This design was run with modified .lib files in place of the original ASAP7 PDK's. Gate delays, capacitances and power were changed (see the excerpt below), so these are not the results of the original ASAP7. The PDK's .lef, .gds and wire RC files are unchanged.

===== src/rtl/npc_pkg.sv =====
// Shared definitions for the ID-stage next-PC unit: control-transfer codes,
// the PC increment, the default reset vector and the branch-offset helper.
package npc_pkg;

  localparam logic [3:0] BR_NONE = 4'd0;
  localparam logic [3:0] BEQ     = 4'd1;
  localparam logic [3:0] BNE     = 4'd2;
  localparam logic [3:0] BLTZ    = 4'd3;
  localparam logic [3:0] BLEZ    = 4'd4;
  localparam logic [3:0] BGTZ    = 4'd5;
  localparam logic [3:0] BGEZ    = 4'd6;
  localparam logic [3:0] J       = 4'd7;
  localparam logic [3:0] JAL     = 4'd8;
  localparam logic [3:0] JR      = 4'd9;
  localparam logic [3:0] JALR    = 4'd10;

  localparam logic [31:0] PC_STEP      = 32'd4;
  localparam logic [31:0] PC_RESET_DEF = 32'h0000_3000;

  // Word offset of a conditional branch, sign-extended to a byte offset.
  function automatic logic signed [31:0] br_offset(input logic [15:0] imm16);
    return {{14{imm16[15]}}, imm16, 2'b00};
  endfunction

endpackage


===== src/rtl/npc_ctrl_br_cond_sel.sv =====
// Maps the decoded control-transfer type and comparator flags to a
// redirect condition, and flags register-indirect jumps.
module br_cond_sel
  import npc_pkg::*;
(
  input  logic [3:0] br_type,
  input  logic       eq,
  input  logic       neq,
  input  logic       ltz,
  input  logic       lez,
  input  logic       gtz,
  input  logic       gez,
  output logic       cond,
  output logic       is_jr
);

  always_comb begin
    cond  = 1'b0;
    is_jr = 1'b0;
    case (br_type)
      BEQ:       cond = eq;
      BNE:       cond = neq;
      BLTZ:      cond = ltz;
      BLEZ:      cond = lez;
      BGTZ:      cond = gtz;
      BGEZ:      cond = gez;
      J, JAL:    cond = 1'b1;
      JR, JALR: begin
        cond  = 1'b1;
        is_jr = 1'b1;
      end
      default:   cond = 1'b0;
    endcase
  end

endmodule


===== src/rtl/npc_ctrl.sv =====
// ID-stage next-PC unit: fetch PC register, branch/jump targets, link value
// and sticky misaligned-JR error. NPC_BRANCH_STATS_EN adds branch counters.
module npc_ctrl
  import npc_pkg::*;
#(
  parameter logic [31:0] PC_RESET = PC_RESET_DEF,
  parameter int          STAT_W   = 32
) (
  input  logic              clk,
  input  logic              reset,
  input  logic              stall,
  input  logic [3:0]        br_type,
  input  logic              eq,
  input  logic              neq,
  input  logic              ltz,
  input  logic              lez,
  input  logic              gtz,
  input  logic              gez,
  input  logic [31:0]       pc_id,
  input  logic [15:0]       imm16,
  input  logic [25:0]       index26,
  input  logic [31:0]       rs_data,
  output logic [31:0]       pc_if,
  output logic [31:0]       link_pc,
  output logic              taken,
  output logic              addr_err,
  output logic [31:0]       addr_err_pc
`ifdef NPC_BRANCH_STATS_EN
  ,
  output logic [STAT_W-1:0] br_cnt,
  output logic [STAT_W-1:0] br_taken_cnt
`endif
);

  logic        cond;
  logic        is_jr;
  logic [31:0] pc_plus4;
  logic [31:0] br_tgt;
  logic [31:0] j_tgt;
  logic [31:0] jr_tgt;
  logic [31:0] tgt;
  logic        err_set;

  logic [31:0] pc_q, pc_d;
  logic        addr_err_q, addr_err_d;
  logic [31:0] addr_err_pc_q, addr_err_pc_d;

  br_cond_sel u_cond (
    .br_type (br_type),
    .eq      (eq),
    .neq     (neq),
    .ltz     (ltz),
    .lez     (lez),
    .gtz     (gtz),
    .gez     (gez),
    .cond    (cond),
    .is_jr   (is_jr)
  );

  assign pc_plus4 = pc_id + PC_STEP;
  assign br_tgt   = pc_plus4 + br_offset(imm16);
  assign j_tgt    = {pc_plus4[31:28], index26, 2'b00};
  assign jr_tgt   = {rs_data[31:2], 2'b00};

  always_comb begin
    tgt = br_tgt;
    if (is_jr)
      tgt = jr_tgt;
    else if (br_type == J || br_type == JAL)
      tgt = j_tgt;
  end

  assign taken   = cond & ~stall;
  assign link_pc = pc_id + 32'd8;
  assign err_set = ~stall & is_jr & (rs_data[1:0] != 2'b00);

  // Misaligned JR/JALR still redirects to the word-aligned target.
  always_comb begin
    pc_d          = pc_q;
    addr_err_d    = addr_err_q | err_set;
    addr_err_pc_d = addr_err_pc_q;
    if (!stall)
      pc_d = taken ? tgt : pc_q + PC_STEP;
    if (err_set && !addr_err_q)
      addr_err_pc_d = pc_id;
  end

  always_ff @(posedge clk or negedge reset) begin
    if (!reset) begin
      pc_q          <= PC_RESET;
      addr_err_q    <= 1'b0;
      addr_err_pc_q <= 32'd0;
    end else begin
      pc_q          <= pc_d;
      addr_err_q    <= addr_err_d;
      addr_err_pc_q <= addr_err_pc_d;
    end
  end

  assign pc_if       = pc_q;
  assign addr_err    = addr_err_q;
  assign addr_err_pc = addr_err_pc_q;

`ifdef NPC_BRANCH_STATS_EN
  logic [STAT_W-1:0] br_cnt_q, br_cnt_d;
  logic [STAT_W-1:0] br_taken_cnt_q, br_taken_cnt_d;
  logic              is_xfer;

  function automatic logic [STAT_W-1:0] sat_inc(input logic [STAT_W-1:0] v);
    return (&v) ? v : v + STAT_W'(1);
  endfunction

  assign is_xfer = ~stall & (br_type >= BEQ) & (br_type <= JALR);

  always_comb begin
    br_cnt_d       = is_xfer ? sat_inc(br_cnt_q) : br_cnt_q;
    br_taken_cnt_d = taken ? sat_inc(br_taken_cnt_q) : br_taken_cnt_q;
  end

  always_ff @(posedge clk or negedge reset) begin
    if (!reset) begin
      br_cnt_q       <= '0;
      br_taken_cnt_q <= '0;
    end else begin
      br_cnt_q       <= br_cnt_d;
      br_taken_cnt_q <= br_taken_cnt_d;
    end
  end

  assign br_cnt       = br_cnt_q;
  assign br_taken_cnt = br_taken_cnt_q;
`endif

endmodule


===== config.mk =====
export PLATFORM = asap7
export DESIGN_NAME = npc_ctrl
export DESIGN_NICKNAME = d
export VERILOG_FILES = /design/src/rtl/npc_pkg.sv /design/src/rtl/npc_ctrl_br_cond_sel.sv /design/src/rtl/npc_ctrl.sv
export SDC_FILE = /design/constraint.sdc
export NUM_CORES = 1
export LEC_CHECK = 0
export ABC_AREA = 1
export BC_NLDM_LIB_FILES = /design/modified/asap7sc7p5t_AO_RVT_FF_nldm_211120.lib /design/modified/asap7sc7p5t_INVBUF_RVT_FF_nldm_220122.lib /design/modified/asap7sc7p5t_OA_RVT_FF_nldm_211120.lib /design/modified/asap7sc7p5t_SIMPLE_RVT_FF_nldm_211120.lib /design/modified/asap7sc7p5t_SEQ_RVT_FF_nldm_220123.lib
export BUFFER_PORTS_ARGS = -buffer_cell BUFx4_ASAP7_75t_R
export CORE_UTILIZATION = 30
export CORNER = BC
export DETAILED_ROUTE_END_ITERATION = 10
export HOLD_SLACK_MARGIN = 6.0
export PLACE_DENSITY = 0.58
export SLEW_MARGIN = 40
export SYNTH_ARGS = -nofsm -noshare
export SYNTH_HDL_FRONTEND = slang
export SYNTH_SLANG_ARGS = --single-unit

===== constraint.sdc =====
# times in ps, capacitances in fF
create_clock -name clk -period 830 [get_ports clk]
set_input_delay 83 -clock clk [delete_from_list [all_inputs] [get_ports clk]]
set_output_delay 83 -clock clk [all_outputs]
set_load 1 [all_outputs]

===== asap7_excerpts/config.mk =====
# From asap7/config.mk (excerpt)
# A value set with ?= is a default, which the design's own settings replace.
export DONT_USE_CELLS          = *x1p*_ASAP7* *xp*_ASAP7*
export DONT_USE_CELLS          += SDF* ICG*
export PLACE_DENSITY ?= 0.60
export MIN_ROUTING_LAYER       ?= M2
export MIN_CLK_ROUTING_LAYER   ?= M4
export MAX_ROUTING_LAYER       ?= M7

===== asap7_excerpts/tech.lef =====
# From asap7/lef/asap7_tech_1x_201209.lef (excerpt)
LAYER M1
  TYPE ROUTING ;
  DIRECTION VERTICAL ;
  PITCH 0.036 ;
  WIDTH 0.018 ;
END M1
LAYER M2
  TYPE ROUTING ;
  DIRECTION HORIZONTAL ;
  WIDTH 0.018 ;
  PITCH 0.045 0.036 ;
END M2
LAYER M3
  TYPE ROUTING ;
  DIRECTION VERTICAL ;
  PITCH 0.036 ;
  WIDTH 0.018 ;
END M3
LAYER M4
  TYPE ROUTING ;
  DIRECTION HORIZONTAL ;
  PITCH 0.048 ;
  WIDTH 0.024 ;
END M4
LAYER M5
  TYPE ROUTING ;
  DIRECTION VERTICAL ;
  PITCH 0.048 ;
  WIDTH 0.024 ;
END M5
LAYER M6
  TYPE ROUTING ;
  DIRECTION HORIZONTAL ;
  PITCH 0.064 ;
  WIDTH 0.032 ;
END M6
LAYER M7
  TYPE ROUTING ;
  DIRECTION VERTICAL ;
  PITCH 0.064 ;
  WIDTH 0.032 ;
  TYPE ROUTING ;
  DIRECTION VERTICAL ;
END M7
# From asap7/lef/asap7sc7p5t_28_R_1x_220121a.lef (excerpt)
SITE asap7sc7p5t
  CLASS CORE ;
  SIZE 0.054 BY 0.270 ;
END asap7sc7p5t

===== asap7_excerpts/setRC.tcl =====
# From asap7/setRC.tcl (excerpt)
# kohm/um and fF/um, for estimates until the routed wires are extracted.
set_layer_rc -layer M2 -resistance 4.62311E-02 -capacitance 1.84542E-01
set_layer_rc -layer M3 -resistance 3.63251E-02 -capacitance 1.53955E-01
set_layer_rc -layer M4 -resistance 2.03083E-02 -capacitance 1.89434E-01
set_layer_rc -layer M5 -resistance 1.93005E-02 -capacitance 1.71593E-01
set_layer_rc -layer M6 -resistance 1.18619E-02 -capacitance 1.76146E-01
set_layer_rc -layer M7 -resistance 1.25311E-02 -capacitance 1.47030E-01
set_wire_rc -signal -resistance 3.23151E-02 -capacitance 1.73323E-01
set_wire_rc -clock -resistance 5.13971E-02 -capacitance 1.44549E-01

===== asap7_excerpts/modified/cells.lib =====
/* modified .lib (not the original values) */
/* Excerpt of the modified library that the flow read. Cells: for some kinds of gate, the type with
   the most total area after synthesis of the first run. It also covers part of the worst setup path
   after layout of the first run. Some of that path's arcs have their delay table, with only the
   index points near the path's slews and loads. Of an arc's conditions, only those that set its
   delay on the path are kept. The other tables are samples, cut to their first index points. All
   files have the units and conditions of the first. Other cells, attributes and tables are omitted.
   */
/* /design/modified/asap7sc7p5t_AO_RVT_FF_nldm_211120.lib (modified) */
library (asap7sc7p5t_AO_RVT_FF_nldm_211120) {
  delay_model : table_lookup;
  capacitive_load_unit (1,ff);
  leakage_power_unit : "1pW";
  time_unit : "1ps";
  voltage_unit : "1V";
  nom_voltage : 0.77;
  lu_table_template (delay_template_7x7_x1) {
    variable_1 : input_net_transition;
    variable_2 : total_output_net_capacitance;
  }
  cell (AOI21x1_ASAP7_75t_R) {
    area : 0.11664;
    leakage_power () {
      value : 139.771;
    }
    pin (Y) {
      direction : output;
      function : "(!A1 * !B) + (!A2 * !B)";
      timing () {
        related_pin : "A1";
        timing_sense : negative_unate;
        timing_type : combinational;
        cell_rise (delay_template_7x7_x1) {
          index_1 ("20, 40");
          index_2 ("0.36, 0.72, 1.44, 2.88");
          values ( \
            "9.99755, 11.6158, 14.5049, 19.6771", \
            "12.3115, 14.3272, 17.8102, 23.8985" \
          );
        }
      }
    }
    pin (A1) {
      direction : input;
      capacitance : 1.40096;
    }
    pin (A2) {
      direction : input;
      capacitance : 1.23144;
    }
    pin (B) {
      direction : input;
      capacitance : 1.40303;
    }
  }
}
/* /design/modified/asap7sc7p5t_INVBUF_RVT_FF_nldm_220122.lib (modified) */
library (asap7sc7p5t_INVBUF_RVT_FF_nldm_211120) {
  lu_table_template (delay_template_7x7_x1) {
    variable_1 : input_net_transition;
    variable_2 : total_output_net_capacitance;
  }
  cell (BUFx2_ASAP7_75t_R) {
    area : 0.0729;
    leakage_power () {
      value : 143.515;
    }
    pin (Y) {
      direction : output;
      function : "A";
    }
    pin (A) {
      direction : input;
      capacitance : 0.582812;
    }
  }
  cell (BUFx3_ASAP7_75t_R) {
    area : 0.08748;
    pin (Y) {
      direction : output;
      function : "A";
      timing () {
        related_pin : "A";
        timing_sense : positive_unate;
        timing_type : combinational;
        cell_fall (delay_template_7x7_x1) {
          index_1 ("20, 40, 80");
          index_2 ("23.04, 46.08");
          values ( \
            "40.3546, 60.9235", \
            "46.0706, 66.6503", \
            "54.0651, 74.692" \
          );
        }
      }
    }
    pin (A) {
      direction : input;
      capacitance : 0.700448;
    }
  }
  cell (INVx1_ASAP7_75t_R) {
    area : 0.04374;
    leakage_power () {
      value : 61.6446;
    }
    pin (Y) {
      direction : output;
      function : "!A";
      timing () {
        related_pin : "A";
        timing_sense : negative_unate;
        timing_type : combinational;
        cell_rise (delay_template_7x7_x1) {
          index_1 ("5, 10, 20, 40, 80");
          index_2 ("1.44, 2.88, 5.76, 11.52, 23.04, 46.08");
          values ( \
            "8.31348, 12.7982, 21.6436, 39.3249, 74.6575, 145.147", \
            "10.2637, 14.7282, 23.6197, 41.2653, 76.496, 147.089", \
            "13.5189, 18.8069, 27.7031, 45.2927, 80.4412, 150.997", \
            "18.0019, 25.0856, 35.8121, 53.6804, 88.9695, 159.132", \
            "24.3245, 33.7674, 48.2079, 69.8414, 105.255, 175.367" \
          );
        }
      }
    }
    pin (A) {
      direction : input;
      capacitance : 0.799948;
    }
  }
}
/* /design/modified/asap7sc7p5t_OA_RVT_FF_nldm_211120.lib (modified) */
library (asap7sc7p5t_OA_RVT_FF_nldm_211120) {
  lu_table_template (delay_template_7x7_x1) {
    variable_1 : input_net_transition;
    variable_2 : total_output_net_capacitance;
  }
  cell (OAI21x1_ASAP7_75t_R) {
    area : 0.11664;
    leakage_power () {
      value : 216.116;
    }
    pin (Y) {
      direction : output;
      function : "(!A1 * !A2) + (!B)";
      timing () {
        related_pin : "B";
        timing_sense : negative_unate;
        timing_type : combinational;
        when : "(!A1 * A2)";
        cell_fall (delay_template_7x7_x1) {
          index_1 ("40, 80");
          index_2 ("0.72, 1.44");
          values ( \
            "15.1315, 18.5079", \
            "18.9947, 23.2129" \
          );
        }
      }
    }
    pin (A1) {
      direction : input;
      capacitance : 1.63576;
    }
    pin (A2) {
      direction : input;
      capacitance : 1.42417;
    }
    pin (B) {
      direction : input;
      capacitance : 1.82013;
    }
  }
}
/* /design/modified/asap7sc7p5t_SIMPLE_RVT_FF_nldm_211120.lib (modified) */
library (asap7sc7p5t_SIMPLE_RVT_FF_nldm_250407) {
  lu_table_template (delay_template_7x7) {
    variable_1 : input_net_transition;
    variable_2 : total_output_net_capacitance;
  }
  power_lut_template (power_template_7x7) {
    variable_1 : input_transition_time;
    variable_2 : total_output_net_capacitance;
  }
  cell (AND2x2_ASAP7_75t_R) {
    area : 0.08748;
    pin (Y) {
      direction : output;
      function : "(A * B)";
      timing () {
        related_pin : "B";
        timing_sense : positive_unate;
        timing_type : combinational;
        cell_rise (delay_template_7x7) {
          index_1 ("160, 320");
          index_2 ("1.44, 2.88");
          values ( \
            "43.8841, 47.7123", \
            "52.1391, 56.5023" \
          );
        }
      }
    }
    pin (A) {
      direction : input;
      capacitance : 0.712564;
    }
    pin (B) {
      direction : input;
      capacitance : 0.727034;
    }
  }
  cell (AND3x1_ASAP7_75t_R) {
    area : 0.08748;
    cell_leakage_power : 149.599;
    leakage_power () {
      value : 149.599;
    }
    pin (Y) {
      direction : output;
      function : "(A * B * C)";
    }
    pin (A) {
      direction : input;
      capacitance : 0.823186;
    }
    pin (B) {
      direction : input;
      capacitance : 0.771683;
    }
    pin (C) {
      direction : input;
      capacitance : 0.813225;
    }
  }
  cell (MAJx2_ASAP7_75t_R) {
    area : 0.13122;
    cell_leakage_power : 299.186;
    leakage_power () {
      value : 299.186;
    }
    pin (Y) {
      direction : output;
      function : "(A * B) + (A * C) + (B * C)";
      timing () {
        related_pin : "A";
        timing_sense : positive_unate;
        timing_type : combinational;
        cell_rise (delay_template_7x7) {
          index_1 ("5, 10, 20");
          index_2 ("1.44, 2.88, 5.76");
          values ( \
            "15.4061, 17.7897, 21.8672", \
            "16.7451, 19.125, 23.1926", \
            "19.3938, 21.7666, 25.8247" \
          );
        }
      }
    }
    pin (A) {
      direction : input;
      capacitance : 0.89112;
    }
    pin (B) {
      direction : input;
      capacitance : 1.68844;
    }
    pin (C) {
      direction : input;
      capacitance : 1.45403;
    }
  }
  cell (NAND2x1_ASAP7_75t_R) {
    area : 0.08748;
    cell_leakage_power : 123.409;
    leakage_power () {
      value : 123.409;
    }
    pin (Y) {
      direction : output;
      function : "(!A) + (!B)";
      timing () {
        related_pin : "A";
        timing_sense : negative_unate;
        timing_type : combinational;
        cell_rise (delay_template_7x7) {
          index_1 ("5, 10, 20");
          index_2 ("0.72, 1.44, 2.88");
          values ( \
            "12.9507, 16.2945, 22.7943", \
            "15.6879, 19.0517, 25.5958", \
            "20.5315, 24.5338, 31.3359" \
          );
        }
      }
    }
    pin (A) {
      direction : input;
      capacitance : 1.32715;
    }
    pin (B) {
      direction : input;
      capacitance : 1.32908;
    }
  }
  cell (NOR2x1_ASAP7_75t_R) {
    area : 0.08748;
    cell_leakage_power : 82.5712;
    leakage_power () {
      value : 82.5712;
    }
    pin (Y) {
      direction : output;
      function : "(!A * !B)";
      timing () {
        related_pin : "B";
        timing_sense : negative_unate;
        timing_type : combinational;
        cell_fall (delay_template_7x7) {
          index_1 ("10, 20, 40, 80, 160");
          index_2 ("0.72, 1.44, 2.88");
          values ( \
            "8.01593, 10.2517, 14.2145", \
            "9.95563, 12.9119, 17.6396", \
            "12.5613, 16.4041, 22.6084", \
            "16.0084, 21.0642, 29.2202", \
            "20.6228, 27.2884, 37.9444" \
          );
        }
      }
      internal_power () {
        related_pin : "B";
        rise_power (power_template_7x7) {
          index_1 ("5, 10, 20");
          index_2 ("0.72, 1.44, 2.88");
          values ( \
            "1.06065, 1.08517, 1.10488", \
            "1.0334, 1.05373, 1.08052", \
            "1.02859, 1.0389, 1.05598" \
          );
        }
      }
    }
    pin (A) {
      direction : input;
      capacitance : 1.13302;
    }
    pin (B) {
      direction : input;
      capacitance : 1.14836;
    }
  }
  cell (OR4x1_ASAP7_75t_R) {
    area : 0.10206;
    cell_leakage_power : 146.824;
    leakage_power () {
      value : 146.824;
    }
    pin (Y) {
      direction : output;
      function : "(A) + (B) + (C) + (D)";
      timing () {
        related_pin : "A";
        timing_sense : positive_unate;
        timing_type : combinational;
        cell_rise (delay_template_7x7) {
          index_1 ("5, 10, 20");
          index_2 ("0.72, 1.44, 2.88");
          values ( \
            "12.7878, 15.4281, 20.3798", \
            "14.6149, 17.2584, 22.2246", \
            "17.1336, 19.8298, 24.8383" \
          );
        }
      }
    }
    pin (A) {
      direction : input;
      capacitance : 0.578098;
    }
    pin (B) {
      direction : input;
      capacitance : 0.540008;
    }
    pin (C) {
      direction : input;
      capacitance : 0.538854;
    }
    pin (D) {
      direction : input;
      capacitance : 0.55479;
    }
  }
  cell (TIEHIx1_ASAP7_75t_R) {
    area : 0.04374;
    cell_leakage_power : 2.18806;
    leakage_power () {
      value : 2.18806;
    }
    pin (H) {
      direction : output;
      function : "1";
    }
  }
  cell (XOR2x2_ASAP7_75t_R) {
    area : 0.16038;
    cell_leakage_power : 283.896;
    leakage_power () {
      value : 283.896;
    }
    pin (Y) {
      direction : output;
      function : "(A * !B) + (!A * B)";
      timing () {
        related_pin : "A";
        timing_sense : non_unate;
        timing_type : combinational;
        cell_rise (delay_template_7x7) {
          index_1 ("5, 10");
          index_2 ("1.44, 2.88, 5.76");
          values ( \
            "21.5932, 24.0099, 28.1238", \
            "22.9649, 25.3854, 29.4984" \
          );
        }
      }
      internal_power () {
        related_pin : "B";
        rise_power (power_template_7x7) {
          index_1 ("5, 10");
          index_2 ("1.44, 2.88, 5.76");
          values ( \
            "2.07407, 2.09573, 2.13147", \
            "2.05443, 2.08047, 2.10875" \
          );
        }
      }
    }
    pin (A) {
      direction : input;
      capacitance : 1.31449;
    }
    pin (B) {
      direction : input;
      capacitance : 1.4279;
    }
  }
}
/* /design/modified/asap7sc7p5t_SEQ_RVT_FF_nldm_220123.lib (modified) */
library (asap7sc7p5t_SEQ_RVT_FF_nldm_220123) {
  lu_table_template (delay_template_7x7) {
    variable_1 : input_net_transition;
    variable_2 : total_output_net_capacitance;
  }
  power_lut_template (passive_power_template_7x1) {
    variable_1 : input_transition_time;
  }
  cell (DFFASRHQNx1_ASAP7_75t_R) {
    area : 0.37908;
    leakage_power () {
      value : 306.98;
    }
    pin (QN) {
      direction : output;
      function : "IQN";
      timing () {
        related_pin : "CLK";
        timing_sense : non_unate;
        timing_type : rising_edge;
        cell_rise (delay_template_7x7) {
          index_1 ("5, 10");
          index_2 ("0.72, 1.44, 2.88");
          values ( \
            "41.7466, 45.7377, 52.3251", \
            "43.4587, 47.4611, 54.0517" \
          );
        }
      }
    }
    pin (CLK) {
      direction : input;
      capacitance : 0.598751;
      internal_power () {
        when : "(!D * !RESETN * !SETN * !QN)";
        rise_power (passive_power_template_7x1) {
          index_1 ("5, 10, 20");
          values ( \
            "0.424815, 0.418668, 0.412714" \
          );
        }
      }
    }
    pin (D) {
      direction : input;
      capacitance : 0.741881;
    }
    pin (RESETN) {
      direction : input;
      capacitance : 0.955462;
    }
    pin (SETN) {
      direction : input;
      capacitance : 1.38571;
    }
    ff (IQN,IQNN) {
      clear : "!SETN";
      clocked_on : "CLK";
      next_state : "!D";
      preset : "!RESETN";
    }
  }
}

(results with the modified .lib)
Word-level counts from Yosys, hierarchy flattened
Cells that the tools add are included.
Widths: inputs -> output; s select.

storage, ports and cells
  bits of input ports = 119
  output and inout bits = 98
  bits in latches = 0
  flip-flop bits (word level) = 65
  memories = 0
  bits in writable memories = 0
  ROM bits = 0
  logic and storage cells = 33

operators by class
  $mul = 0
  $lt $le $gt $ge = 0
  mux-type cells = 5
  add/sub/neg operators = 4
  divide/modulo/power cells = 0
  shifts and indexed selects = 0
  eq/ne operators = 10
  reductions and logical operators = 6
  bitwise operators = 5

operators with widths
  operator               count
  $mux 32                3
  $add 32x3->32 const B  2
  $add 32x32->32         1
  $add 32x4->32 const B  1
  $eq 4x3->1 const B     4
  $eq 4x4->1 const B     3
  $eq 4x2->1 const B     2
  $pmux 1 s7             1
  $eq 4x1->1 const B     1
  $reduce_or 4->1        1
  $and 1x1->1            3
  $reduce_bool 2->1      1
  $reduce_or 2->1        1
  $logic_and 1x1->1      1
  $logic_not 1->1        1
  $logic_or 1x1->1       1
  $mux 1                 1
  $not 1->1              1
  $or 1x1->1             1

Longest topological paths before layout
Gate-level depths: netlist of the first run.

  word-level depth = 6
  gate-level depth with buffers = 21
  gate-level depth less buffers = 20

By module
Synthesis of the first run repeated with hierarchy kept, for this count alone.

second synthesis, totals
  cell total of the unflattened synthesis = 1070
  area total of the unflattened synthesis = 122.589 um2

by module, submodules not included
  module       area an instance (um2)  cells each  instances
  npc_ctrl     118.944                 1038        1
  br_cond_sel  3.645                   32          1

Least setup slack after synthesis of the first run
Ideal clock, no wire load.

  path type = input to register
  from = in pc_id[11]
  to = reg pc_q[26] (netlist: pc_if[26])
  setup slack = 383.2 ps
  stages on the path = 15
  buffers on the path = 1
  arrival time = 429.4 ps
  path through = BUFx4f -> NAND2x1 -> NOR2x1 -> NAND2x2 -> NOR3x1 -> XOR2x2 -> XOR2x2 -> NOR2x1 -> NAND2x1 -> OA21x2 -> OA21x2 -> XNOR2x2 -> AOI21x1 -> NOR2x1 -> OAI21x1

on the way
  cells in the longest elaborated chain, start to end = 5

RTL lines
  what                    RTL line        source
  start: declaration      npc_ctrl.sv:19  input logic [31:0] pc_id,
  $add 32x3->32           npc_ctrl.sv:60  assign pc_plus4 = pc_id + PC_STEP;
  $add 32x32->32          npc_ctrl.sv:61  assign br_tgt = pc_plus4 + br_offset(imm16);
  $mux 32                 npc_ctrl.sv:69  else if (br_type == J || br_type == JAL)
  $mux 32                 npc_ctrl.sv:67  if (is_jr)
  $mux 32                 npc_ctrl.sv:83  pc_d = taken ? tgt : pc_q + PC_STEP;
  end signal: assignment  npc_ctrl.sv:94  pc_q <= pc_d;
  end: declaration        npc_ctrl.sv:44  logic [31:0] pc_q, pc_d;

Every way passes these cells.
A chain may end at the register's enable or synchronous reset.

Worst setup path after layout of the first run
  from = in br_type[2]
  to = reg pc_q[28] (netlist: pc_if[28])

on the way
  cells in the longest elaborated chain, start to end = 5

RTL lines
  what                                               RTL line                                    source
  start: declaration                                 npc_ctrl.sv:12                              input logic [3:0] br_type,
  $eq 4x3->1 (tied with other cells)                 npc_ctrl_br_cond_sel.sv:20, npc_ctrl.sv:69
  $reduce_or 4->1 (no line) (tied with other cells)  n/a
  $pmux 1 s7 (tied with other cells)                 npc_ctrl_br_cond_sel.sv:20                  case (br_type)
  $and 1x1->1 / $mux 32 (equally long branches)      npc_ctrl.sv:73, npc_ctrl.sv:67
  $mux 32 *                                          npc_ctrl.sv:83

Mark *: on every way between the ends. The rest lies on a longest branch, timed or not.

Cells and area after synthesis of the first run, for the excerpt's cell types
instances and area
  library cell      count  total area (um2)
  DFFASRHQNx1       65     24.640
  XOR2x2            98     15.717
  NOR2x1            173    15.134
  AOI21x1           67     7.815
  INVx1             178    7.786
  OAI21x1           49     5.715
  NAND2x1           53     4.636
  AND3x1            28     2.449
  BUFx2             33     2.406
  AND2x2            17     1.487
  MAJx2             9      1.181
  BUFx3             5      0.437
  OR4x1             3      0.306
  TIEHIx1           1      0.044
  other types (33)  316    38.914
  all cells         1095   128.668

Slew, load and delay along the final worst setup path of the first run
Loads are pin plus wire capacitance. Wire resistance can move a delay away from a plain table lookup.

launch
  path type = input to register
  arrival at the input port = 83.0 ps

arcs
  library cell  timing arc  transitions  wire delay to the input (ps)  input slew (ps)  fanout  load (fF)  cell delay (ps)  arrival at the output (ps)
  BUFx4         A->Y        fall->fall   0.1                           0.2              2       2.09       19.3             102.4
  INVx1         A->Y        fall->rise   0.1                           9.5              2       1.86       11.3             113.8
  NOR2x1        B->Y        rise->fall   0.1                           16.0             2       1.84       13.0             126.9
  AND3x1        A->Y        fall->fall   0.1                           15.6             1       0.79       18.2             145.2
  AO21x1        B->Y        fall->fall   0.1                           9.1              20      22.51      77.3             222.6
  NOR2x1        B->Y        fall->rise   3.4                           151.5            3       3.63       42.9             268.8
  OAI21x1       B->Y        rise->fall   0.2                           59.4             1       1.21       19.6             288.7
  NOR2x1        A->Y        fall->rise   0.1                           23.7             13      14.06      49.3             338.0
  NOR2x1        B->Y        rise->fall   1.3                           102.0            1       0.72       17.2             356.5
  BUFx3         A->Y        fall->fall   0.0                           22.1             23      24.10      39.4             396.0
  INVx1         A->Y        fall->rise   2.6                           54.7             19      23.67      93.4             492.0
  AND2x2        B->Y        rise->rise   8.9                           181.3            1       1.43       44.9             545.8
  AOI21x1       A1->Y       rise->fall   0.1                           16.9             1       1.46       13.3             559.2
  AOI21x1       A1->Y       fall->rise   0.1                           23.8             1       0.80       12.4             571.8

end of the path
  arrival time = 571.8 ps
  data required time = 873.3 ps
  setup slack = 301.5 ps

(results with the modified .lib)
==> flow_summary.json, run 1 <==
{
  "tightest_slew_margin_relative_to_the_limit_pct": 40.4,
  "vias": 9697,
  "cts_tree": "done",
  "totalNegativeSetupSlack_ps": 0,
  "wl_m2_um": 1370,
  "synth_cells": 1095,
  "antenna_left": 0,
  "clock_tree.root_cell": "BUFx4_ASAP7_75t_R",
  "min_path_type": "primary input to asynchronous set/reset pin",
  "port_buffers": 216,
  "yosys.cell_types.count": 47,
  "multiInputGateArea_um2": 88.2,
  "grtUsageTotal_pct": 7.83,
  "vdd_ir_drop_max_v": 0.00184,
  "total_power_density_per_cell_area_nw_per_um2": 5710,
  "postLayoutCoreUtil_pct": 36.3,
  "post-synth-top-area-fraction_pct": 19.2,
  "synthFlopType": "DFFASRHQNx1_ASAP7_75t_R",
  "critical_path_s_most_frequent_cell": "NOR2x1_ASAP7_75t_R",
  "grt_pass1_wl_um": 4970,
  "synth_area_leaders": "DFFASRHQNx1_ASAP7_75t_R, XOR2x2_ASAP7_75t_R, NOR2x1_ASAP7_75t_R",
  "die_area_um2": 516,
  "max_cap_violations": 0,
  "total_overflow_reported_by_the_global_router": 0,
  "drt-vias-per-instance": 6.50,
  "antenna_cells": 0,
  "syn_area_um2": 129,
  "min_period_over_period_pct": 63.7,
  "min_period_ps": 529,
  "initial_core_utilization_pct": 30.3,
  "worst_ep_arrival_ps": 572,
  "transition_time_of_the_tightest_slew_check_pin_ps": 191,
  "route.detailed.wl_per_inst_um": 2.20,
  "grt_start_max_net_pins": 43,
  "post_cts_setup_inserts": 0,
  "critPathTopFamily": "simple AND/OR/NAND/NOR gates",
  "num-fill-cells": 2119,
  "drt-pass1-iter-count": 4,
  "drt_wl_total_um": 3280,
  "die_h_um": 22.7,
  "status": "finished, final reports clean",
  "endpoint_kind": "flip-flop",
  "final_setup_violation_count": 0,
  "post-dp-hpwl_um": 2820,
  "m3WireLength_um": 1420,
  "rows": 76,
  "max_clock_freq_ghz": 1.89,
  "worstSkewPairLatency_ps": 60,
  "x_dimension_of_the_die_um": 22.7,
  "worstSetupStartpointType": "primary input",
  "yosysWarningCount": 1,
  "cts_inserted_buffers": 9,
  "cts_hold_buffers": 0,
  "final.setup_skew_ps": 4.25,
  "placeableCoreArea_um2": 424,
  "synth_top_cells_by_count": "INVx1_ASAP7_75t_R, NOR2x1_ASAP7_75t_R, XOR2x2_ASAP7_75t_R",
  "critical_path_peak_fanout": 23,
  "post_cts_resized": 0,
  "first_global_vias": 9047,
  "critical-path-max-stage-delay_ps": 93,
  "final_layout_size_suffix_gt1_share_pct": 39.0,
  "clkSinkCount": 65,
  "crit_slowest_cell": "INVx1_ASAP7_75t_R",
  "route.detailed.drc": 0,
  "worstPathRequired_ps": 873,
  "cts.reportedPaths.clkPinSlew_ps": 23,
  "cellLeakagePower_nw": 165,
  "cts_max_path_buffers": 2,
  "synth_sequential_area_ratio_pct": 19.2,
  "synth.avg_cell_area_um2": 0.118,
  "hold_violations": 0,
  "num_io_pins": 217,
  "htreeDepth": 3,
  "setup.worst_path.class": "primary input to flip-flop",
  "setup_repair_after_global_routing_missed_its_margin": "false",
  "cp_num_buf_inv": 4,
  "drt_iter0_markers": 163,
  "slew_viol_final": 0,
  "design.final.nets": 1455,
  "detailroute.wirelength.m4_um": 333,
  "ys_seq_elements": 65,
  "finalWeightedCongestion": 0.551,
  "area.growth.synth_to_final_pct": 19.8,
  "yosys.cell_count.top_type": "INVx1_ASAP7_75t_R",
  "regArea_um2": 24.6,
  "synth-async-reset-ratio_pct": 100,
  "path_cells": "BUFx4 -> INVx1 -> NOR2x1 -> AND3x1 -> AO21x1 -> NOR2x1 -> OAI21x1 -> NOR2x1 -> NOR2x1 -> BUFx3 -> INVx1 -> AND2x2 -> AOI21x1 -> AOI21x1",
  "post-synth-top-area-cell": "DFFASRHQNx1_ASAP7_75t_R"
}
## worst paths after layout
| kind | from | to | slack [ps] | depth (start not counted) |
|---|---|---|---|---|
| max | br_type[2] | pc_if[28]$_DFFE_PN0N_ | 301 | 14 |
| min | reset | pc_if[5]$_DFFE_PN0N_ | 28 | 1 |
| max reg2reg | pc_if[2]$_DFFE_PN0N_ | pc_if[30]$_DFFE_PN0N_ | 385 | 14 |
| min reg2reg | pc_if[17]$_DFFE_PN0N_ | pc_if[17]$_DFFE_PN0N_ | 50 | 1 |
| max in group asynchronous | reset | addr_err_pc[21]$_DFFE_PN0P_ | 690 | 2 |
| min in group clk | pc_id[1] | addr_err_pc[1]$_DFFE_PN0P_ | 47 | 2 |
## layer usage
| layer | vias up | part of all wire, % | global-route usage (%) |
|---|---|---|---|
| M1 | 3843 | - | - |
| M2 | 5229 | 42 | 18.9 |
| M3 | 509 | 43 | 13.9 |
| M4 | 116 | 10 | 3.35 |
| M5 | 0 | 4.8 | 2.56 |
| M6 | 0 | 0 | 0 |
| M7 | - | 0 | 0 |
## registers in the layout (all words and copies together), names as in the netlist
signal       cells
addr_err         1
pc_if           32
addr_err_pc     32
## through the flow
| stage | cells | area (um^2) | power [mW] | setup WS, ps | hold WS [ps] |
|---|---|---|---|---|---|
| floorplan | 1159 | 131 | 0.608 | 383 | 47.0 |
| finish | 1492 | 154 | 0.881 | 301 | 28.1 |
| CTS | 1492 | 154 | 0.887 | 304 | 29.0 |
| global route | 1492 | 154 | 0.910 | 287 | 23.6 |
| detailed placement | 1476 | 153 | 0.780 | 240 | 49.1 |
| global placement | 1472 | 152 | 0.777 | 247 | 48.5 |
## placed cells by master, fill, tap and decap left out, drive strengths merged, types with 4 or more instances in the layout
cell,count
BUF,235
INV,204
NOR2,204
XOR2,98
AO21,88
NAND2,71
AOI21,67
DFFASRHQN,65
TIEHI,65
OAI21,49
OA21,40
AND3,29
XNOR2,24
NOR3,22
AND2,19
OAI22,12
OA211,9
MAJ,9
AND4,5
AOI22,4
## logic make-up (layout without fill, tap and decap cells)
| kind of cell | Yosys count | after routing | synth area share, % |
|---|---|---|---|
| simple gates | 359 | 359 | 28.6 |
| compound gates | 280 | 280 | 23.7 |
| buf+inv | 258 | 439 | 12.3 |
| xor+xnor | 122 | 122 | 15.2 |
| flops | 65 | 65 | 19.2 |
| fa+ha+maj | 10 | 10 | 1.08 |
| other cells | 1 | 65 | 0.0340 |
## area by class of cell
cell class              instances  share of cell area, %
clock buffers                  11                  0.738
clock inverters                 5                  0.236
inverters                     199                   5.96
multi-input cells             771                   57.2
flip-flops and latches         65                   16.0
well taps                     152                   2.87
tie cells                      65                   1.84
repair buffers                224                   15.2
## report_power, final
part,switching (mW),total (mW),internal [mW]
clock network,0.0535,0.108,0.0545
logic,0.199,0.526,0.327
registers,0.0366,0.247,0.211
Note: power is estimated with default switching activity, not from simulation.
==> inputs of run 2 (changes only) <==
- clock period: 830 -> 528 ps (I/O delays scaled with it)
(results with the modified .lib)
==> run 2 against run 1 <==
  * Wire length increased by 2.1%
  * Flip-flop and latch count unchanged
  * Worst setup slack worse by 210 ps
  * Final area up 0.54%
  * Worst hold slack got worse by 12 ps
  * Register-to-register slack got worse by 300 ps
  * Power is 58% higher
  * Critical path type is now flip-flop to flip-flop
  * Critical path depth stayed put
  * Sequential share of layout area is 0.086 points lower
  * Non-clock buffer count rose by 10
  * Count of clock-buffer cells in the layout increased by 1
  * Die area unchanged
==> flow_summary.json, run 2 (synthesized netlist as in run 1, its figures left out) <==
{
  "worstSkewPairLatency_ps": 60,
  "cellLeakagePower_nw": 166,
  "critPathTopFamily": "simple AND/OR/NAND/NOR gates",
  "critical-path-max-stage-delay_ps": 63,
  "post_cts_setup_inserts": 0,
  "transition_time_of_the_tightest_slew_check_pin_ps": 160,
  "drt_wl_total_um": 3350,
  "hold_violations": 0,
  "placement.setup.worst_slack_ps": 69.3,
  "clkSinkCount": 65,
  "area.growth.synth_to_final_pct": 20.5,
  "endpoint_kind": "flip-flop",
  "finalPower_mw": 1.40,
  "initial_core_utilization_pct": 30.3,
  "setup_repair_after_global_routing_missed_its_margin": "false",
  "tightest_slew_margin_relative_to_the_limit_pct": 50.0,
  "rows": 76,
  "cts_inserted_buffers": 9,
  "part_of_the_power_in_combinational_logic_pct": 59.5,
  "finalWeightedCongestion": 0.569,
  "drt-pass1-iter-count": 4,
  "clockPowerShare_pct": 12.7,
  "critical_path_peak_fanout": 4,
  "post-dp-hpwl_um": 2830,
  "route.detailed.wl_per_inst_um": 2.23,
  "cellInternalPower_mw": 0.938,
  "fin_ws_ps": 87.0,
  "setup.worst_path.class": "flip-flop to flip-flop",
  "total_power_density_per_cell_area_nw_per_um2": 9000,
  "post_cts_resized": 0,
  "antenna_cells": 0,
  "grt_pass1_wl_um": 5070,
  "grt_start_max_net_pins": 66,
  "clock_tree.root_cell": "BUFx4_ASAP7_75t_R",
  "status": "finished, final reports clean",
  "worstPathRequired_ps": 573,
  "num-fill-cells": 2151,
  "first_global_vias": 9289,
  "seq_power_share_pct": 27.7,
  "cts_tree": "done",
  "final.setup_skew_ps": 3.27,
  "drt-vias-per-instance": 6.43,
  "worst_ep_arrival_ps": 486,
  "groute.layer.m4.usage_pct": 3.33,
  "cts_hold_buffers": 0,
  "slew_viol_final": 0,
  "most_common_cell_after_layout_fill_and_taps_aside": "BUFx4_ASAP7_75t_R",
  "grt.m3_usage_pct": 14.5,
  "min_period_ps": 441,
  "min_period_over_period_pct": 83.5,
  "final_setup_violation_count": 0,
  "max_cap_violations": 0,
  "vias": 9657,
  "critical_path_s_most_frequent_cell": "NOR2x1_ASAP7_75t_R",
  "min_path_type": "primary input to flip-flop",
  "port_buffers": 216,
  "cp_num_buf_inv": 2,
  "num_io_pins": 217,
  "design.final.nets": 1465,
  "vdd_ir_drop_max_v": 0.00266,
  "net-switching-power_mw": 0.457,
  "totalNegativeSetupSlack_ps": 0,
  "antenna_left": 0,
  "die_area_um2": 516,
  "route.detailed.drc": 0,
  "die_h_um": 22.7,
  "final_layout_size_suffix_gt1_share_pct": 39.5,
  "total_overflow_reported_by_the_global_router": 0,
  "m2_usage_pct": 18.6,
  "grt.busiest_layer": "M2",
  "grtUsageTotal_pct": 7.98,
  "cts_max_path_buffers": 2,
  "highest_count_cells_in_the_layout_ignoring_fill_and_taps": "BUFx4_ASAP7_75t_R, INVx1_ASAP7_75t_R, NOR2x1_ASAP7_75t_R",
  "cts.reportedPaths.clkPinSlew_ps": 23,
  "postLayoutCoreUtil_pct": 36.5,
  "max_clock_freq_ghz": 2.27,
  "x_dimension_of_the_die_um": 22.7,
  "htreeDepth": 3,
  "path_cells": "NOR2x1 -> AND2x2 -> AND3x2 -> AND3x1 -> INVx1 -> NOR2x1 -> AND4x2 -> INVx2 -> NOR3x1 -> NAND2x1 -> NOR2x1 -> XOR2x2 -> AO21x1 -> AOI21x1",
  "power.share.switching_pct": 32.7,
  "drt_iter0_markers": 161,
  "crit_slowest_cell": "DFFASRHQNx1_ASAP7_75t_R",
  "worstSetupStartpointType": "flip-flop",
  "placeableCoreArea_um2": 424
}
==> run 2: cell count changes in the layout (fill, tap and decap cells not counted), moves of 2 or more <==
cell	delta
BUFx3_ASAP7_75t_R	+7
BUFx2_ASAP7_75t_R	+3
BUFx12_ASAP7_75t_R	-2
BUFx12f_ASAP7_75t_R	-2
BUFx16f_ASAP7_75t_R	+2
BUFx4f_ASAP7_75t_R	+2
BUFx6f_ASAP7_75t_R	+2
==> run 2: power groups by stage <==
stage	Combinational, mW	Sequential (mW)	Clock (mW)
after floorplan	0.569	0.387	0
after global placement	0.828	0.395	0
after detailed placement	0.831	0.394	0
after CTS	0.833	0.388	0.181
after global routing	0.863	0.391	0.187
final	0.831	0.387	0.177
==> run 2: path summary, 6_finish.rpt <==
check                                          start                           to  slack, ps  cells after the start
worst max register to register  pc_if[2]$_DFFE_PN0N_        pc_if[30]$_DFFE_PN0N_         87                     14
worst max-delay path            pc_if[2]$_DFFE_PN0N_        pc_if[30]$_DFFE_PN0N_         87                     14
worst min register to register  pc_if[8]$_DFFE_PN0N_         pc_if[8]$_DFFE_PN0N_         49                      1
min in group asynchronous                      reset        pc_if[14]$_DFFE_PN0N_         23                      3
worst min-delay path                        pc_id[1]   addr_err_pc[1]$_DFFE_PN0P_         17                      2
max in group asynchronous                      reset  addr_err_pc[26]$_DFFE_PN0P_        414                      5
==> run 2: worst register-to-register path, stage by stage, from the launching register on <==
cell                     delay, ps
DFFASRHQNx1_ASAP7_75t_R         63
NOR2x1_ASAP7_75t_R              22
AND2x2_ASAP7_75t_R              30
AND3x2_ASAP7_75t_R              39
AND3x1_ASAP7_75t_R              35
INVx1_ASAP7_75t_R               15
NOR2x1_ASAP7_75t_R              19
AND4x2_ASAP7_75t_R              51
INVx2_ASAP7_75t_R               13
NOR3x1_ASAP7_75t_R              22
NAND2x1_ASAP7_75t_R             41
NOR2x1_ASAP7_75t_R              20
XOR2x2_ASAP7_75t_R              22
AO21x1_ASAP7_75t_R              22
AOI21x1_ASAP7_75t_R             12
==> run 2: final cells by class <==
class | count | area, um^2 | share of cell area (%)
Clock buffer | 12 | 1.27 | 0.818
Clock inverter | 4 | 0.306 | 0.197
Inverter | 199 | 9.17 | 5.92
Multi-Input combinational cell | 771 | 88.2 | 56.9
Sequential cell | 65 | 24.6 | 15.9
Tap cell | 152 | 4.43 | 2.86
Tie cell | 65 | 2.84 | 1.83
Timing Repair Buffer | 234 | 24.2 | 15.6
==> run 2: metrics by stage <==
| stage | cells | cell area (um^2) | hold slack (ps) |
|---|---|---|---|
| 6_report | 1502 | 155 | 16.5 |
| 5_1_grt | 1502 | 155 | 10.2 |
| 4_1_cts | 1497 | 154 | 10.8 |
| 3_5_place_dp | 1481 | 153 | 48.7 |
| 3_3_place_gp | 1481 | 153 | 48.5 |
| 2_1_floorplan | 1159 | 131 | 23.7 |
==> run 2: routing by layer <==
metal  wire length (um)  part of all wire (%)
M4                  318                   9.5
M7                    0                     0
M2                 1400                    42
M5                  167                   5.0
M6                    0                     0
M3                 1470                    44
==> inputs of run 3 (changes only) <==
- clock period: 528 -> 440 ps (I/O delays scaled with it)
(results with the modified .lib)
==> run 3 against run 2 <==
  * Clock power is 11% higher
  * Highest routed layer unchanged
  * Critical path depth stayed put
  * Global-route usage is 0.14 points lower
  * Clock skew is 0.41 ps higher
  * Sequential power is 20% higher
  * First-iteration DRC count is 16% lower
  * Via count is 1.3% higher
  * Largest cell class unchanged
  * Power is 20% higher
  * Combinational power is 22% higher
==> flow_summary.json, run 3 (synthesized netlist as in run 1, its figures left out) <==
{
  "cts_inserted_buffers": 9,
  "worstPathRequired_ps": 482,
  "drt_wl_total_um": 3330,
  "setup_repair_after_global_routing_missed_its_margin": "false",
  "drt-vias-per-instance": 6.39,
  "rows": 76,
  "port_buffers": 216,
  "total_power_density_per_cell_area_nw_per_um2": 10600,
  "cellLeakagePower_nw": 171,
  "worstSetupStartpointType": "flip-flop",
  "drt_iter0_markers": 135,
  "max_clock_freq_ghz": 2.39,
  "num-fill-cells": 2200,
  "route.detailed.wl_per_inst_um": 2.17,
  "x_dimension_of_the_die_um": 22.7,
  "vdd_ir_drop_max_v": 0.00270,
  "hold_violations": 0,
  "total_overflow_reported_by_the_global_router": 0,
  "setup.worst_path.class": "flip-flop to flip-flop",
  "critical_path_peak_fanout": 4,
  "first_global_vias": 9266,
  "post_cts_setup_inserts": 0,
  "design.final.nets": 1497,
  "cts.reportedPaths.clkPinSlew_ps": 21,
  "max_cap_violations": 0,
  "grt_start_max_net_pins": 66,
  "grtUsageTotal_pct": 7.84,
  "vias": 9779,
  "clock_tree.root_cell": "BUFx4_ASAP7_75t_R",
  "post-dp-hpwl_um": 2800,
  "worst_ep_arrival_ps": 461,
  "status": "finished, final reports clean",
  "final.setup_skew_ps": 3.68,
  "min_period_ps": 419,
  "initial_core_utilization_pct": 30.3,
  "wl_m2_um": 1420,
  "most_common_cell_after_layout_fill_and_taps_aside": "BUFx4_ASAP7_75t_R",
  "final_setup_violation_count": 0,
  "final_layout_size_suffix_gt1_share_pct": 40.8,
  "antenna_cells": 0,
  "die_h_um": 22.7,
  "antenna_left": 0,
  "cts_tree": "done",
  "die_area_um2": 516,
  "transition_time_of_the_tightest_slew_check_pin_ps": 166,
  "finish.cell_count_without_fillers": 1531,
  "cts_max_path_buffers": 2,
  "finalPower_mw": 1.67,
  "finalWeightedCongestion": 0.566,
  "num_io_pins": 217,
  "min_period_over_period_pct": 95.1,
  "grt_pass1_wl_um": 4990,
  "clkSinkCount": 65,
  "min_path_type": "primary input to flip-flop",
  "area.growth.synth_to_final_pct": 22.5,
  "highest_count_cells_in_the_layout_ignoring_fill_and_taps": "BUFx4_ASAP7_75t_R, INVx1_ASAP7_75t_R, NOR2x1_ASAP7_75t_R",
  "tightest_slew_margin_relative_to_the_limit_pct": 48.2,
  "worstSkewPairLatency_ps": 59,
  "route.detailed.drc": 0,
  "slew_viol_final": 0,
  "placed_cells_incl_taps": 1510,
  "placeableCoreArea_um2": 424,
  "drt-pass1-iter-count": 4,
  "m3WireLength_um": 1460,
  "detailroute.wirelength.m4_um": 310,
  "endpoint_kind": "flip-flop",
  "htreeDepth": 3
}
## run 3: cell types whose count changed in the layout (fill, tap and decap cells not counted), moves of 2 or more
| cell | before | now |
|---|---|---|
| BUFx2_ASAP7_75t_R | 3 | 6 |
| BUFx3_ASAP7_75t_R | 10 | 38 |
| BUFx4_ASAP7_75t_R | 225 | 227 |
| BUFx4f_ASAP7_75t_R | 3 | 1 |
| INVx3_ASAP7_75t_R | 5 | 2 |
## run 3: final timing paths
kind,from,cells after the start,slack (ps),to
min,pc_id[10],2,12,addr_err_pc[10]$_DFFE_PN0P_
max,pc_if[3]$_DFFE_PN0N_,14,21,pc_if[30]$_DFFE_PN0N_
max in group asynchronous,reset,3,385,pc_if[13]$_DFFE_PN1N_
min in group asynchronous,reset,3,18,pc_if[5]$_DFFE_PN0N_
max reg2reg,pc_if[3]$_DFFE_PN0N_,14,21,pc_if[30]$_DFFE_PN0N_
min reg2reg,pc_if[8]$_DFFE_PN0N_,1,49,pc_if[8]$_DFFE_PN0N_
## run 3: report_power, final
part	switching, mW	internal (mW)	leakage, nW
sequential	0.0661	0.397	12.4
clock	0.0919	0.105	1.59
combinational	0.381	0.630	157
total	0.539	1.13	171
## run 3: critical path, cell delays in order (launching register included)
cell and delay (ps):
DFFASRHQNx1_ASAP7_75t_R 53, NOR2x1_ASAP7_75t_R 20, AND2x2_ASAP7_75t_R 29, AND3x2_ASAP7_75t_R 39
AND3x1_ASAP7_75t_R 35, INVx1_ASAP7_75t_R 15, NOR2x1_ASAP7_75t_R 19, AND4x2_ASAP7_75t_R 51
INVx2_ASAP7_75t_R 13, NOR3x1_ASAP7_75t_R 26, NAND2x2_ASAP7_75t_R 28, NOR2x1_ASAP7_75t_R 16
XOR2x2_ASAP7_75t_R 21, AO21x1_ASAP7_75t_R 21, AOI21x1_ASAP7_75t_R 11
## run 3: timing repair
item                       CTS  global route
hold endpoints to repair     2            11
hold buffers                 2             4
setup endpoints to repair    0             1
gates resized for setup      0             1
## run 3: stage by stage
stage	cell area, um^2	TNS, ps	setup WS [ps]	util, %	hold WS, ps
6_report	158	0	21.4	37.1	11.7
5_1_grt	158	0	8.46	37.1	6.66
4_1_cts	157	0	14.4	36.9	7.16
3_5_place_dp	155	-3.07	-1.40	36.6	48.3
3_3_place_gp	155	0	1.07	36.6	48.5
2_1_floorplan	131	0	32.2	-	14.9
## run 3: routing by layer
metal	share of wire (%)	GRT usage (%)
M7	0	0
M6	0	0
M5	4.1	2.40
M4	9.3	3.16
M3	44	14.2
M2	43	18.8
## run 3: layout make-up
class                   instances  area [um^2]  share of cell area, %
inverters                     199         9.17                   5.82
clock buffers                  12         1.24                  0.786
multi-input cells             771         88.2                   56.0
repair buffers                266         27.0                   17.1
well taps                     152         4.43                   2.81
flip-flops and latches         65         24.6                   15.6
clock inverters                 1       0.0583                 0.0370
tie cells                      65         2.84                   1.80
